<file path="config.mk">
export PLATFORM = ihp-sg13g2
export DESIGN_NAME = pcileech_bar_req_master
export DESIGN_NICKNAME = d
export VERILOG_FILES = /design/src/rtl/pcileech_bar_req_master.sv
export SDC_FILE = /design/constraint.sdc
export NUM_CORES = 1
export LEC_CHECK = 0
export BUFFER_PORTS_ARGS = -buffer_cell sg13g2_buf_1
export CORE_MARGIN = 20
export CORE_UTILIZATION = 30
export CTS_CLUSTER_DIAMETER = 150
export CTS_CLUSTER_SIZE = 7
export DETAILED_ROUTE_END_ITERATION = 8
export GPL_TIMING_DRIVEN = 0
export SLEW_MARGIN = 20
export SYNTH_ARGS = -nofsm -noshare
export SYNTH_HDL_FRONTEND = slang
export SYNTH_SLANG_ARGS = --single-unit
export TNS_END_PERCENT = 50
</file>
<file path="constraint.sdc">
create_clock -name clk -period 1.5 [get_ports clk]
set_input_delay 0.3 -clock clk [delete_from_list [all_inputs] [get_ports clk]]
set_output_delay 0.3 -clock clk [all_outputs]
set_load 0.01 [all_outputs]
</file>
<file path="src/rtl/pcileech_bar_req_master.sv">
// ============================================================================
// Module   : pcileech_bar_req_master
// Brief    : Single-outstanding command master for a PCIe BAR. Turns one
//            command at a time into a BAR write or a tagged BAR read, waits
//            for the matching read reply (bounded by TIMEOUT_CYCLES), and
//            reports each read as a one-cycle result pulse. Unmatched replies
//            and abandoned reads are counted.
// Revision : 1.0 - initial release
// ============================================================================
`default_nettype none

module pcileech_bar_req_master #(
  parameter int TIMEOUT_CYCLES = 64
) (
  input  logic        clk,
  input  logic        rst,
  input  logic [31:0] base_address_register,
  // command side
  input  logic        cmd_valid,
  output logic        cmd_ready,
  input  logic        cmd_write,
  input  logic [10:0] cmd_offset,
  input  logic [3:0]  cmd_be,
  input  logic [31:0] cmd_data,
  input  logic [7:0]  cmd_tag,
  // BAR write request
  output logic [31:0] wr_addr,
  output logic [3:0]  wr_be,
  output logic [31:0] wr_data,
  output logic        wr_valid,
  // BAR read request
  output logic [87:0] rd_req_ctx,
  output logic [31:0] rd_req_addr,
  output logic        rd_req_valid,
  // BAR read reply
  input  logic [87:0] rd_rsp_ctx,
  input  logic [31:0] rd_rsp_data,
  input  logic        rd_rsp_valid,
  // read result
  output logic        res_valid,
  output logic [7:0]  res_tag,
  output logic [31:0] res_data,
  output logic        res_timeout,
  // status
  output logic        busy,
  output logic [15:0] timeout_count,
  output logic [7:0]  stray_count
);

  typedef enum logic [2:0] {
    S_IDLE     = 3'd0,
    S_WR       = 3'd1,
    S_RD_ISSUE = 3'd2,
    S_RD_WAIT  = 3'd3,
    S_RESULT   = 3'd4
  } state_t;

  // Last wait-counter value before a read is given up.
  localparam logic [15:0] c_WAIT_LAST = 16'(TIMEOUT_CYCLES - 1);

  state_t      r_state;
  state_t      w_state_nxt;

  // Command fields captured at acceptance. The write/read flag is carried by
  // the state the FSM enters (WR vs RD_ISSUE), so it needs no separate flop.
  logic [31:0] r_addr;
  logic [3:0]  r_be;
  logic [31:0] r_data;
  logic [7:0]  r_tag;
  logic [7:0]  r_pend_seq;   // sequence number owned by the pending read

  logic [7:0]  r_seq;        // next sequence number to hand out
  logic [15:0] r_wait_cnt;

  logic [7:0]  r_res_tag;
  logic [31:0] r_res_data;
  logic        r_res_timeout;
  logic [15:0] r_timeout_count;
  logic [7:0]  r_stray_count;

  logic [31:0] w_cmd_addr;
  logic        w_accept;
  logic        w_rsp_match;
  logic        w_timeout;
  logic        w_stray;

  // Flag bits of the BAR, the word-aligning offset bits and the caller-owned
  // upper reply context play no part in the datapath.
  logic        w_unused_bits;
  assign w_unused_bits = ^{base_address_register[3:0], cmd_offset[1:0],
                           rd_rsp_ctx[87:16]};

  assign w_cmd_addr  = (base_address_register & 32'hFFFF_FFF0)
                     + {21'b0, cmd_offset[10:2], 2'b00};
  assign w_accept    = cmd_valid && (r_state == S_IDLE) && !rst;
  assign w_rsp_match = (r_state == S_RD_WAIT) && rd_rsp_valid
                     && (rd_rsp_ctx[15:0] == {r_pend_seq, r_tag});
  // A reply on the final wait cycle beats the timeout.
  assign w_timeout   = (r_state == S_RD_WAIT) && !w_rsp_match
                     && (r_wait_cnt == c_WAIT_LAST);
  assign w_stray     = rd_rsp_valid && !w_rsp_match;

  // State register.
  always_ff @(posedge clk) begin
    if (rst) begin
      r_state <= S_IDLE;
    end else begin
      r_state <= w_state_nxt;
    end
  end

  // Next-state selection and state-decoded outputs (all forced low in reset).
  always_comb begin
    w_state_nxt  = r_state;
    cmd_ready    = 1'b0;
    busy         = 1'b0;
    wr_valid     = 1'b0;
    rd_req_valid = 1'b0;
    res_valid    = 1'b0;
    case (r_state)
      S_IDLE:     if (w_accept) w_state_nxt = cmd_write ? S_WR : S_RD_ISSUE;
      S_WR:       w_state_nxt = S_IDLE;
      S_RD_ISSUE: w_state_nxt = S_RD_WAIT;
      S_RD_WAIT:  if (w_rsp_match || w_timeout) w_state_nxt = S_RESULT;
      S_RESULT:   w_state_nxt = S_IDLE;
      default:    w_state_nxt = S_IDLE;
    endcase
    if (!rst) begin
      cmd_ready    = (r_state == S_IDLE);
      busy         = (r_state != S_IDLE);
      wr_valid     = (r_state == S_WR);
      rd_req_valid = (r_state == S_RD_ISSUE);
      res_valid    = (r_state == S_RESULT);
    end
  end

  // Data and address outputs, held at zero while in reset.
  always_comb begin
    wr_addr       = '0;
    wr_be         = '0;
    wr_data       = '0;
    rd_req_addr   = '0;
    rd_req_ctx    = '0;
    res_tag       = '0;
    res_data      = '0;
    res_timeout   = 1'b0;
    timeout_count = '0;
    stray_count   = '0;
    if (!rst) begin
      wr_addr       = r_addr;
      wr_be         = r_be;
      wr_data       = r_data;
      rd_req_addr   = r_addr;
      rd_req_ctx    = {72'h0, r_pend_seq, r_tag};
      res_tag       = r_res_tag;
      res_data      = r_res_data;
      res_timeout   = r_res_timeout;
      timeout_count = r_timeout_count;
      stray_count   = r_stray_count;
    end
  end

  // Command capture, sequence numbering and the read wait counter.
  always_ff @(posedge clk) begin
    if (rst) begin
      r_addr     <= '0;
      r_be       <= '0;
      r_data     <= '0;
      r_tag      <= '0;
      r_pend_seq <= '0;
      r_seq      <= '0;
      r_wait_cnt <= '0;
    end else begin
      if (w_accept) begin
        r_addr     <= w_cmd_addr;
        r_be       <= cmd_be;
        r_data     <= cmd_data;
        r_tag      <= cmd_tag;
        r_pend_seq <= r_seq;
      end
      if (r_state == S_RD_ISSUE) begin
        r_seq      <= r_seq + 8'd1;
        r_wait_cnt <= '0;
      end else if (r_state == S_RD_WAIT) begin
        r_wait_cnt <= r_wait_cnt + 16'd1;
      end
    end
  end

  // Result capture (held between pulses) and saturating event counters.
  always_ff @(posedge clk) begin
    if (rst) begin
      r_res_tag       <= '0;
      r_res_data      <= '0;
      r_res_timeout   <= 1'b0;
      r_timeout_count <= '0;
      r_stray_count   <= '0;
    end else begin
      if (w_rsp_match) begin
        r_res_tag     <= r_tag;
        r_res_data    <= rd_rsp_data;
        r_res_timeout <= 1'b0;
      end else if (w_timeout) begin
        r_res_tag     <= r_tag;
        r_res_data    <= 32'hFFFF_FFFF;
        r_res_timeout <= 1'b1;
        if (r_timeout_count != 16'hFFFF) begin
          r_timeout_count <= r_timeout_count + 16'd1;
        end
      end
      if (w_stray && (r_stray_count != 8'hFF)) begin
        r_stray_count <= r_stray_count + 8'd1;
      end
    end
  end

endmodule

`default_nettype wire

</file>
## Yosys cells after proc, flatten, opt, wreduce, memory -nomap -nowiden

Cells that the tools add are included.

| storage, ports and cells | value |
|---|---|
| bits of input ports | 212 |
| word-level logic and storage cells | 69 |
| register bits | 176 |

| cells by class | value |
|---|---|
| bitwise gates (word level) | 1 |
| reductions and logical operators | 18 |
| $add $sub $neg | 5 |
| equal/unequal tests | 10 |
| muxes and demuxes | 22 |

Operators by type and width:

| kind | count |
|---|---|
| 32-bit two-way mux | 5 |
| 16-bit by 1-bit adder with 16-bit output (second input constant) | 2 |
| 32-bit by 11-bit adder with 32-bit output | 1 |
| 16-bit two-way mux | 2 |
| 8-bit two-way mux | 4 |
| 8-bit by 1-bit adder with 8-bit output (second input constant) | 2 |
| 16-bit equality test | 1 |
| 16-bit by 6-bit equality test with 1-bit output (second input constant) | 1 |
| 16-bit != test (second input constant) | 1 |
| 3-bit one-hot mux with 3 select lines | 1 |
| 1-bit logical AND | 8 |
| 8-bit != test (second input constant) | 1 |
| 3-bit by 2-bit equality test with 1-bit output (second input constant) | 2 |
| 1-bit two-way mux | 6 |
| 3-bit two-way mux | 2 |
| 4-bit two-way mux | 1 |
| 2-bit OR reduction | 2 |
| 3-bit by 1-bit equality test with 1-bit output (second input constant) | 1 |
| 3-bit equality test (second input constant) | 1 |
| 3-bit zero test | 1 |
| 3-bit AND reduction | 1 |
| 3-bit nonzero test | 1 |
| 1-bit zero test | 2 |
| 2-bit two-way mux | 1 |
| 6 further kinds | 6 |

## Depth between registers and ports, before layout

Gate-level depths: netlist of run 1.

| logic depth | value |
|---|---|
| word-level depth | 9 |
| mapped depth | 10 |
| depth with buffers taken out | 6 |

## Worst setup path before layout of run 1

OpenSTA, ideal clock, no wires.

| path | value |
|---|---|
| path kind | input -> register |
| start point | in base_address_register[13] |
| end point | reg r_addr[31] |
| path slack | 0.042 ns |
| arrival time | 1.336 ns |
| path buffers | 2 |
| required time | 1.379 ns |
| stages | 8 |
| cells stage by stage | buf_8 nand4_1 nor2_2 and4_1 buf_8 nand4_1 or4_1 nand4_1 |

| between the ends | value |
|---|---|
| word-level cells in the longest chain between the ends | 1 |

RTL lines:

| element | RTL line | RTL |
|---|---|---|
| from (decl) | 17 | `input logic [31:0] base_address_register,` |
| 32-bit by 11-bit adder with 32-bit output | 94 | `+ {21'b0, cmd_offset[10:2], 2'b00};` |
| to (signal assigned) | 175 | `r_addr <= w_cmd_addr;` |
| to (decl) | 66 | `logic [31:0] r_addr;` |

No other way between the ends.
A chain may end at the register's enable or synchronous reset.

## Final worst setup path of run 1

| path | value |
|---|---|
| start point | in rst |
| end point | out res_tag[6] |

| between the ends | value |
|---|---|
| word-level cells in the longest chain between the ends | 1 |

RTL lines:

| element | RTL line | RTL |
|---|---|---|
| from (decl) | 16 | `input logic rst,` |
| 8-bit two-way mux | 149 | `if (!rst) begin` |
| to (decl) | 41 | `output logic [7:0] res_tag,` |

No other way between the ends.

==> out/metrics.yaml, run 1 <==
fin_util: 0.438
cp_top_family: "buffers and inverters"
avgSynthCellArea_um2: 15.8
p_per_area_nw_per_um2: 491
overflow: 0
area_growth_pct: 43.7
yosys_warnings: 1
vias: 9409
fp.dieH_um: 286
synth_area_um2: 18100
power_frac_seq: 0.517
antenna_found_initial: 0
worstSkewPairLatency_ns: 0.38
first_iter_violations: 402
crit_arrival_ns: 1.17
dr.pass1.iters: 4
numCtsBuffers: 49
total_power_mw: 12.8
cts_sinks: 174
row_count: 64
tns_ns: 0
fin_skew_ns: 0.00920
max_slew_margin: 0.904
cp_slowest_cell: "buf_2"
crit_chain: "buf_16 > buf_16 > buf_16 > buf_16 > buf_16 > buf_16 > buf_16 > buf_16 > buf_16 > nor2b_2 > buf_2"
stdcell_count: 1868
routed_wl_um: 53500
grt_usage: 0.0845
fin_nets: 2068
hold_viol_final: 0
clock.fmax_ghz: 0.680
timing.hold.ws_ns: 0.113
hp-class: "input port to flop"
wl_metal3_um: 24800
initial_core_util: 0.305
drc: 0
worst_pin_slew_ns: 0.240
fin_crit_ns: 1.47
metal4_length_um: 1020
maxCapViolCount: 0
violations: "max-fanout violations"
via_per_inst: 5.04
setup_viol: 0
drive_above_1_share: 0.138
p_leak_nw: 2240
wl_metal2_um: 27800
p_sw_frac: 0.187
dieArea_um2: 81500
cp-start-kind: "input port"
drv_fanout: 1
cpMostUsedCell: "buf_16"
post_drt_wl_per_cell_um: 28.7
nWellTaps: 0
grt_max_degree: 17
critPathKind: "input port to output pin"
place_area_um2: 22600
clk_pin_slew_ns: 0.03
core-area_um2: 59300
place_inst: 1764
design_area_um2: 26000
cts_tree: "done"
insertedDiodeCount: 0
crit_fanout: 8
place_congestion: 0.592
io_pins: 470
holdBufCountCts: 0
portBuffers: 309
dp_slack_ns: -1.38
slowest_delay_ns: 0.11
end_kind: "output pin"
clock-root-buffer: "buf_8"
drt.antenna.violating_nets: 0
synthCells: 1142
rsz0062_at_grt: "true"
comb_power_share: 0.103
yosysUniqueCellTypes: 35
p_clk_frac: 0.380
fp.dieW_um: 286
switching_power_mw: 2.38
ys_ff_latch: 174
first_global_vias: 9864
outcome: "complete, but fails checks"
required_ns: 1.20
grt_first_pass_wirelength_um: 77000
dpl.hpwl_um: 43600
finalCritPeriodShare: 0.980
htreeDepth: 5
clock_path_buffers: 3
internal_power_mw: 10.4
post-route-worst-setup-slack_ns: 0.0293
ir_drop_v: 0.00948
path_buf_inv: 10
final_max_slew_viol_count: 0
synth-seq-area-share: 0.471
layer usage:
layer | part of all wire | GRT usage | vias up
Metal1 | - | - | 5052
Metal2 | 0.52 | 0.199 | 4202
Metal3 | 0.46 | 0.142 | 155
Metal4 | 0.019 | 0.00292 | 0
Metal5 | 0 | 0 | -
cells by family (layout without fill, tap and decap cells):
family / count (synthesis) / count (layout) / synth area share
AND/OR/NAND/NOR: 548 / 548 / 0.273
buffers and inverters: 210 / 688 / 0.0926
flip-flops: 174 / 174 / 0.471
AO/OA/AOI/OAI: 77 / 77 / 0.0417
multiplexers: 76 / 76 / 0.0762
XOR/XNOR: 55 / 55 / 0.0441
other: 2 / 250 / 0.000803
layout make-up:
class | instances | area, um^2
fillers | 3640 | 33400
flip-flops and latches | 174 | 8530
multi-input cells | 756 | 8180
repair buffers | 420 | 3860
plain buffers | 184 | 1900
tie cells | 250 | 1810
clock buffers | 49 | 1500
inverters | 21 | 114
clock inverters | 14 | 76.2
flip-flops by register name (all words and copies together), names as in the netlist:
name,flops
r_data,32
r_state,3
r_addr,30
r_res_tag,8
r_seq,8
r_stray_count,8
r_timeout_count,16
r_res_data,32
r_tag,8
r_be,4
r_res_timeout,1
r_wait_cnt,16
r_pend_seq,8
synthesized netlist by cell type:
| library cell | n | area (um^2) |
|---|---|---|
| buf_4 | 5 | 72.6 |
| nor2_2 | 2 | 21.8 |
| nand3b_1 | 8 | 102 |
| nor3_2 | 1 | 16.3 |
| buf_1 | 160 | 1160 |
| nor2_1 | 104 | 755 |
| or2_1 | 10 | 90.7 |
| o21ai_1 | 38 | 345 |
| and2_1 | 21 | 191 |
| nand2_1 | 50 | 363 |
| or3_1 | 5 | 63.5 |
| and4_1 | 5 | 72.6 |
| nor3_1 | 82 | 744 |
| a22oi_1 | 4 | 43.4 |
| or4_1 | 11 | 160 |
| xor2_1 | 15 | 218 |
| mux2_1 | 76 | 1380 |
| inv_1 | 21 | 114 |
| buf_8 | 5 | 118 |
| tiehi | 1 | 7.26 |
| a21oi_1 | 23 | 209 |
| xnor2_1 | 40 | 581 |
| a221oi_1 | 3 | 43.5 |
| nand3_1 | 51 | 463 |
| nor2b_1 | 146 | 1320 |
| dfrbpq_1 | 174 | 8520 |
| nand2b_1 | 4 | 36.3 |
| buf_16 | 1 | 45.4 |
| buf_2 | 18 | 163 |
| or4_2 | 1 | 16.3 |
| and3_1 | 6 | 76.2 |
| a21o_1 | 9 | 114 |
| tielo | 1 | 7.26 |
| nor4_1 | 15 | 163 |
| nand4_1 | 26 | 283 |
tightest hold or removal path, cell delays in order:
cell and delay [ns]:
buf_1 0.05, nor2_1 0.06, nor3_1 0.04
repair_timing:
action | CTS | global route
setup buffers | 23 | 26
setup endpoints to repair | 316 | 201
pin swaps | 22 | 29
gates resized for setup | 194 | 81
cell usage in the layout, fill, tap and decap left out, types with 40 or more instances in the layout:
cell | Yosys | routed
xnor2_1 | 40 | 40
mux2_1 | 76 | 76
buf_1 | 160 | 468
tielo | 1 | 76
nor2_1 | 104 | 97
dfrbpq_1 | 174 | 168
nor2b_1 | 146 | 111
buf_8 | 5 | 60
buf_2 | 18 | 70
nand3_1 | 51 | 51
nand2_1 | 50 | 49
nor3_1 | 82 | 75
tiehi | 1 | 174
power by group through the flow:
stage | Sequential (mW) | Clock (mW) | Combinational [mW]
floorplan | 6.64 | 0 | 0.715
finish | 6.60 | 4.85 | 1.31
global route | 6.61 | 5.16 | 1.45
global placement | 6.65 | 0 | 1.07
CTS | 6.60 | 4.95 | 1.26
detailed placement | 6.66 | 0 | 1.12
path summary, 6_finish.rpt:
| kind | depth (start not counted) | from | slack, ns | endpoint |
|---|---|---|---|---|
| worst max-delay path | 11 | rst | 0.03 | res_tag[6] |
| worst min register to register | 2 | r_res_tag[3] | 0.30 | r_res_tag[3] |
| worst min-delay path | 3 | rd_rsp_data[5] | 0.11 | r_res_data[5] |
| worst max register to register | 9 | r_pend_seq[0] | 0.06 | r_res_data[14] |
Note: power is estimated with default switching activity, not from simulation.
==> inputs of run 2 (changes only) <==
--- a/config.mk
+++ b/config.mk
@@ -7,11 +7,12 @@
 export LEC_CHECK = 0
 export BUFFER_PORTS_ARGS = -buffer_cell sg13g2_buf_1
 export CORE_MARGIN = 20
-export CORE_UTILIZATION = 30
+export CORE_UTILIZATION = 45
 export CTS_CLUSTER_DIAMETER = 150
 export CTS_CLUSTER_SIZE = 7
 export DETAILED_ROUTE_END_ITERATION = 8
 export GPL_TIMING_DRIVEN = 0
+export PLACE_DENSITY = 0.78
 export SLEW_MARGIN = 20
 export SYNTH_ARGS = -nofsm -noshare
 export SYNTH_HDL_FRONTEND = slang
==> constraint.sdc (replaced) <==
create_clock -name clk -period 1.3 [get_ports clk]
set_input_delay 0.26 -clock clk [delete_from_list [all_inputs] [get_ports clk]]
set_output_delay 0.26 -clock clk [all_outputs]
set_load 0.01 [all_outputs]
==> run 2 against run 1 <==
Compared with the run above: the flow finishes with violations (max-fanout violations, negative setup slack); clock power is 14% higher; critical path depth is 1 lower; register-to-register slack worse by 0.18 ns; power is 17% higher; worst setup slack worse by 0.15 ns; clock skew hardly changed; sequential cell count stayed put; sequential power is 16% higher; hold slack worse by 0.041 ns; critical endpoint is now r_wait_cnt[12]; highest routed layer is now Metal5.
==> out/metrics.yaml, run 2 (synthesis gave the netlist of run 1 again) <==
power_frac_seq: 0.510  # -0.007
drv_fanout: 1  # unchanged
p_per_area_nw_per_um2: 525  # +6.8%
clock_path_buffers: 3  # unchanged
p_clk_frac: 0.371  # -0.009
finalCritPeriodShare: 1.10
insertedDiodeCount: 0  # unchanged
fin_skew_ns: 0.00900  # -0.000206 ns
violations: "max-fanout violations, negative setup slack"
place_congestion: 0.621  # +4.8%
antenna_found_initial: 0  # unchanged
holdBufCountCts: 0  # unchanged
switching_power_mw: 2.77  # +17%
place_area_um2: 22800  # +0.71%
cts_sinks: 174  # unchanged
cp_slowest_cell: "or4_1"
ir_drop_v: 0.0231  # +140%
dpl.hpwl_um: 40300  # -7.6%
grt_usage: 0.120  # +0.0354
comb_power_share: 0.118  # +0.015
area_growth_pct: 57.6
reg2reg_from: "r_state[2]"
end_kind: "flop"
portBuffers: 309  # unchanged
worst_pin_slew_ns: 0.300  # +0.0597 ns
maxCapViolCount: 0  # unchanged
timing.hold.ws_ns: 0.0718  # -0.0409 ns
critPathKind: "flop to flop"
grt_first_pass_wirelength_um: 78400  # +1.8%
nWellTaps: 0  # unchanged
crit_fanout: 5  # -3
dp_slack_ns: -1.11  # +0.273 ns
design_area_um2: 28500  # +9.7%
clock.fmax_ghz: 0.702
reg2reg_to: "r_wait_cnt[12]"
slowest_delay_ns: 0.21  # +0.10 ns
fin_crit_ns: 1.42
max_slew_margin: 0.880  # -0.0238
final_common_cell: "buf_1"
hold_viol_final: 0  # unchanged
drc: 0  # unchanged
clock-root-buffer: "buf_8"
clk_pin_slew_ns: 0.03  # about the same
io_pins: 470  # unchanged
first_global_vias: 10100  # +2.5%
fp.dieW_um: 240  # -16%
first_iter_violations: 726  # +81%
cp-start-kind: "flop"
worstHoldPathCells: 2  # -1
metal4_length_um: 2660  # +160%
dieArea_um2: 57800  # -29%
post_drt_wl_per_cell_um: 28.9  # +0.74%
fin_nets: 2099  # +1.5%
hp-class: "input port to flop"
dr.pass1.iters: 5  # +1
reg2reg_setup_slack_ns: -0.12  # -0.18 ns
layout_common_cells: "431 x buf_1, 174 x tiehi, 166 x dfrbpq_1"
cts_tree: "done"
required_ns: 1.56  # +0.36 ns
wl_metal2_um: 29700  # +7.2%
p_leak_nw: 940  # -58%
p_sw_frac: 0.186  # -0.00104
nFillCells: 1697  # -53%
outcome: "complete, but fails checks"
reg2reg_depth: 10  # +1
worstSkewPairLatency_ns: 0.38  # about the same
fp.dieH_um: 240  # -16%
row_count: 52  # -19%
min_to: "r_tag[6]"
cpMostUsedCell: "buf_1"
internal_power_mw: 12.2  # +17%
crit_arrival_ns: 1.68  # +0.51 ns
setup_viol: 77  # +77
reg.largest.list: "r_data: 32 flops, r_res_data: 32 flops, r_addr: 30 flops"
rsz0062_at_grt: "true"
via_per_inst: 5.26  # +4.5%
initial_core_util: 0.460  # +0.155
numCtsBuffers: 49  # unchanged
htreeDepth: 5  # unchanged
core-area_um2: 39300  # -34%
overflow: 0  # unchanged
post-route-worst-setup-slack_ns: -0.125  # -0.154 ns
routed_wl_um: 54800  # +2.4%
grt_max_degree: 17  # unchanged
drt.antenna.violating_nets: 0  # unchanged
crit_chain: "nand3b_1 > buf_4 > buf_8 > buf_1 > or4_1 > nor3_2 > buf_1 > and3_1 > xnor2_1 > nor2_1"
vias: 9995  # +6.2%
wl_metal3_um: 22300  # -10%
hold_start: "cmd_tag[6]"
final_max_slew_viol_count: 0  # unchanged
drive_above_1_share: 0.240  # +0.103
==> run 2: power by group through the flow <==
stage	logic, mW	clock network (mW)	registers, mW
final	1.77	5.55	7.63
after detailed placement	1.27	0	7.69
after floorplan	0.830	0	7.67
after CTS	1.67	5.57	7.63
after global routing	1.91	5.85	7.64
after global placement	1.19	0	7.68
==> run 2: cell type report <==
cell class	count	area, um^2	share of cell area
Buffer	179	2380	0.0835
Inverter	21	116	0.00408
Clock buffer	49	1500	0.0528
Clock inverter	14	76.2	0.00267
Timing Repair Buffer	456	5260	0.185
Multi-Input combinational cell	756	8810	0.309
Sequential cell	174	8540	0.300
Tie cell	250	1810	0.0637
==> run 2: what timing repair did <==
action                                  in CTS  in global routing
setup buffers                               60                 32
endpoints found under the setup margin     328                253
gates resized for setup                    438                126
cloned                                       0                  0
pin swaps                                   62                 64
==> run 2: worst max path at each step <==
| stage | from | to | slack, ns | depth (start not counted) |
|---|---|---|---|---|
| 2_1_floorplan | r_state[1] | r_timeout_count[1] | -0.04 | 9 |
| 3_3_place_gp | rst | stray_count[0] | -0.69 | 7 |
| 3_5_place_dp | rst | stray_count[0] | -1.11 | 11 |
| 4_1_cts | r_state[1] | r_timeout_count[3] | -0.17 | 9 |
| 5_1_grt | r_state[2] | r_wait_cnt[12] | -0.22 | 10 |
| 6_report | r_state[2] | r_wait_cnt[12] | -0.12 | 10 |
==> run 2: worst max-delay path: cells and delay by family, from the launching register on <==
kind	cells	cell delay (ns)
AND/OR/NAND/NOR	5	0.67
flip-flops	1	0.19
buffers and inverters	4	0.38
XOR/XNOR	1	0.09
==> run 2: layer usage <==
| layer | GRT usage | part of all wire | up-vias |
|---|---|---|---|
| Metal1 | - | - | 5121 |
| Metal2 | 0.313 | 0.54 | 4502 |
| Metal3 | 0.177 | 0.41 | 360 |
| Metal4 | 0.00549 | 0.049 | 12 |
| Metal5 | 0 | 0.0025 | - |
==> run 2: through the flow <==
step | total power, mW | TNS, ns | cells | utilization
finish | 15.0 | -5.19 | 1899 | 0.724
CTS | 14.9 | -12.42 | 1882 | 0.706
floorplan | 8.50 | -0.360 | 1390 | -
global placement | 8.88 | -73.73 | 1699 | 0.567
detailed placement | 8.96 | -148.27 | 1764 | 0.578
global route | 15.4 | -12.90 | 1899 | 0.724
==> inputs of run 3 (changes only) <==
--- a/config.mk
+++ b/config.mk
@@ -5,14 +5,15 @@
 export SDC_FILE = /design/constraint.sdc
 export NUM_CORES = 1
 export LEC_CHECK = 0
+export ABC_AREA = 1
 export BUFFER_PORTS_ARGS = -buffer_cell sg13g2_buf_1
 export CORE_MARGIN = 20
-export CORE_UTILIZATION = 45
+export CORE_UTILIZATION = 44
 export CTS_CLUSTER_DIAMETER = 150
 export CTS_CLUSTER_SIZE = 7
 export DETAILED_ROUTE_END_ITERATION = 8
 export GPL_TIMING_DRIVEN = 0
-export PLACE_DENSITY = 0.78
+export PLACE_DENSITY = 0.76
 export SLEW_MARGIN = 20
 export SYNTH_ARGS = -nofsm -noshare
 export SYNTH_HDL_FRONTEND = slang
==> run 3 against run 2 <==
Compared with the run above: cell area decreased by 1.4%; first-iteration DRC count increased by 7.3%; the run still ends with max-fanout violations, negative setup slack unresolved; worst setup slack got worse by 0.67 ns; cell count increased by 10%; global-route usage increased by 0.55 points; sequential share of layout area increased by 0.40 points; clock power about the same; largest power group unchanged; clock skew about the same; count of clock-buffer cells in the layout unchanged; non-clock buffer count increased by 144.
==> out/metrics.yaml, run 3 <==
antenna_found_initial: 0  # unchanged
max_slew_margin: 0.894  # +0.0140
drc: 0  # unchanged
fin_util: 0.746  # +0.0221
power_frac_seq: 0.475  # -0.035
grt_use_metal3: 0.179  # +0.00210
core-area_um2: 37700  # -4.3%
via_per_inst: 5.07  # -3.7%
yosysUniqueCellTypes: 33  # -5.7%
layout_common_cells: "574 x buf_1, 174 x tiehi, 168 x dfrbpq_1"
synth_area_um2: 16900  # -6.7%
post_drt_wl_per_cell_um: 26.4  # -8.6%
p_per_area_nw_per_um2: 615  # +17%
synth-seq-area-share: 0.505  # +0.0341
use_metal4: 0.0132  # +0.00770
grt_usage: 0.125  # +0.00554
synthTopCellsByCount: "182 x nor2_1, 174 x dfrbpq_1, 155 x buf_1, 148 x inv_1, 98 x nand2_1"
worst_pin_slew_ns: 0.265  # -0.0352 ns
finalCritPeriodShare: 1.61  # +0.514
violations: "max-fanout violations, negative setup slack"
internal_power_mw: 13.6  # +12%
ir_drop_v: 0.0202  # -12%
cts_sinks: 174  # unchanged
hp-class: "input port to flop"
cpMostUsedCell: "nor2_2"
cp_slowest_cell: "dfrbpq_2"
clk_pin_slew_ns: 0.03  # about the same
portBuffers: 314  # +1.6%
comb_power_share: 0.205  # +0.087
fin_crit_ns: 2.09  # +0.669 ns
final_common_cell: "buf_1"
wl_metal3_um: 21900  # -1.9%
slowest_delay_ns: 0.19  # -0.02 ns
place_congestion: 0.597  # -3.9%
drive_above_1_share: 0.236  # -0.00455
clock-root-buffer: "buf_8"
critPathKind: "flop to flop"
metal4_length_um: 4210  # +58%
crit_fanout: 8  # +3
dp_slack_ns: -1.24  # -0.126 ns
synthCells: 1166  # +2.1%
dr.pass1.iters: 5  # unchanged
ys_ff_latch: 174  # unchanged
switching_power_mw: 3.64  # +31%
fin_skew_ns: 0.00867  # -0.000327 ns
clock_path_buffers: 3  # unchanged
p_sw_frac: 0.210  # +0.0249
initial_core_util: 0.448  # -0.0118
grt.busiest_layer: "Metal2"
use_metal2: 0.328  # +0.0145
overflow: 0  # unchanged
drv_fanout: 1  # unchanged
first_global_vias: 10500  # +3.8%
clock.fmax_ghz: 0.478  # -32%
cts_tree: "done"
area_growth_pct: 66.7
io_pins: 470  # unchanged
fp.dieH_um: 236  # -1.9%
dpl.hpwl_um: 37400  # -7.2%
synth_top_area_share: 0.505  # +0.0341
fin_nets: 2297  # +9.4%
rsz0062_at_grt: "true"
hold_viol_final: 0  # unchanged
synth-main-ff-cell: "dfrbpq_1"
nWellTaps: 0  # unchanged
dieArea_um2: 55600  # -3.9%
grt_max_degree: 17  # unchanged
final_max_slew_viol_count: 0  # unchanged
row_count: 51  # -1.9%
p_leak_nw: 855  # -9.0%
place_inst: 1776  # +0.68%
worstSkewPairLatency_ns: 0.37  # about the same
numCtsBuffers: 49  # unchanged
cp-start-kind: "flop"
fp.dieW_um: 236  # -1.9%
routed_wl_um: 55300  # +0.90%
yosys_warnings: 1  # unchanged
first_iter_violations: 779  # +7.3%
avgSynthCellArea_um2: 14.5  # -8.7%
maxCapViolCount: 0  # unchanged
vias: 10600  # +6.3%
htreeDepth: 5  # unchanged
post-synth-top-count-cell: "nor2_1"
drt.antenna.violating_nets: 0  # unchanged
stdcell_count: 2097  # +10%
end_kind: "flop"
p_clk_frac: 0.320  # -0.051
wl_metal2_um: 29200  # -1.7%
crit_arrival_ns: 2.33  # +0.65 ns
synth_top_cell_by_area: "dfrbpq_1"
outcome: "complete, but fails checks"
synthTopCellsByArea: "dfrbpq_1 51%, nor2_1 7.8%, buf_1 6.7%"
grt_first_pass_wirelength_um: 78800  # +0.54%
post-route-worst-setup-slack_ns: -0.793  # -0.669 ns
setup_viol: 271  # +250%
required_ns: 1.53  # -0.03 ns
timing.hold.ws_ns: 0.0528  # -0.0190 ns
insertedDiodeCount: 0  # unchanged
reg.largest.list: "r_data: 32 flops, r_res_data: 32 flops, r_addr: 30 flops"
==> run 3: cell count changes after synthesis, moves of 38 or more <==
cell	change
inv_1	+127
nor2_1	+78
nor2b_1	-69
a21oi_1	+38
nand3_1	-40
nand2_1	+48
==> run 3: through the flow <==
stage          power [mW]  TNS [ns]  instance area, um^2
2_1_floorplan        9.67    -22.66                19000
3_3_place_gp         10.3   -118.06                21200
3_5_place_dp         10.5   -172.89                21600
4_1_cts              16.7    -35.04                27300
5_1_grt              17.8   -102.91                28100
6_report             17.3    -75.57                28100
==> run 3: area by class of cell <==
cell class                 instances  area (um^2)
buffer                           154         1830
clock buffer                      49         1500
clock inverter                    14         76.2
fill                            1514         9550
inverter                         148          869
multi-input combinational        683         7200
sequential                       174         8530
tie                              250         1810
timing repair buffer             625         6290
==> run 3: power by group through the flow <==
stage	Sequential [mW]	Combinational (mW)	Clock, mW
6_report	8.21	3.54	5.53
3_3_place_gp	8.23	2.10	0
5_1_grt	8.24	3.81	5.80
3_5_place_dp	8.25	2.22	0
4_1_cts	8.20	3.02	5.49
2_1_floorplan	8.22	1.45	0
==> run 3: cells by family after synthesis <==
logic type                Yosys count  synth area share
AOI/OAI and AO/OA                 145            0.0802
DFF                               174             0.505
buffers and inverters             307             0.118
and+or+nand+nor                   475             0.233
muxes                              39            0.0420
other                               2          0.000861
xor gates and xnor gates           24            0.0207
==> run 3: final timing paths <==
kind / from / endpoint / slack, ns / depth (start not counted)
worst max-delay path: r_timeout_count[0] / r_timeout_count[1] / -0.79 / 29
worst min-delay path: cmd_tag[5] / r_tag[5] / 0.05 / 3
worst max register to register: r_timeout_count[0] / r_timeout_count[1] / -0.79 / 29
worst min register to register: r_seq[7] / r_seq[7] / 0.30 / 1
==> run 3: metal layers <==
metal / share of wire / vias to the layer above
Metal1: - / 5321
Metal2: 0.53 / 4745
Metal3: 0.40 / 551
Metal4: 0.076 / 8
Metal5: 0.00031 / -
==> run 3: critical path: cells and delay by family, from the launching register on <==
| family | cells | cell delay [ns] |
|---|---|---|
| AND/OR/NAND/NOR | 16 | 1.04 |
| buffers and inverters | 12 | 0.65 |
| AO/OA/AOI/OAI | 1 | 0.09 |
| flip-flops | 1 | 0.19 |
==> run 3: what timing repair did <==
item	CTS	global route
setup buffers	282	100
pin swaps	59	49
hold buffers	0	0
cloned	0	0
endpoints found under the setup margin	334	299
gates resized for setup	385	143
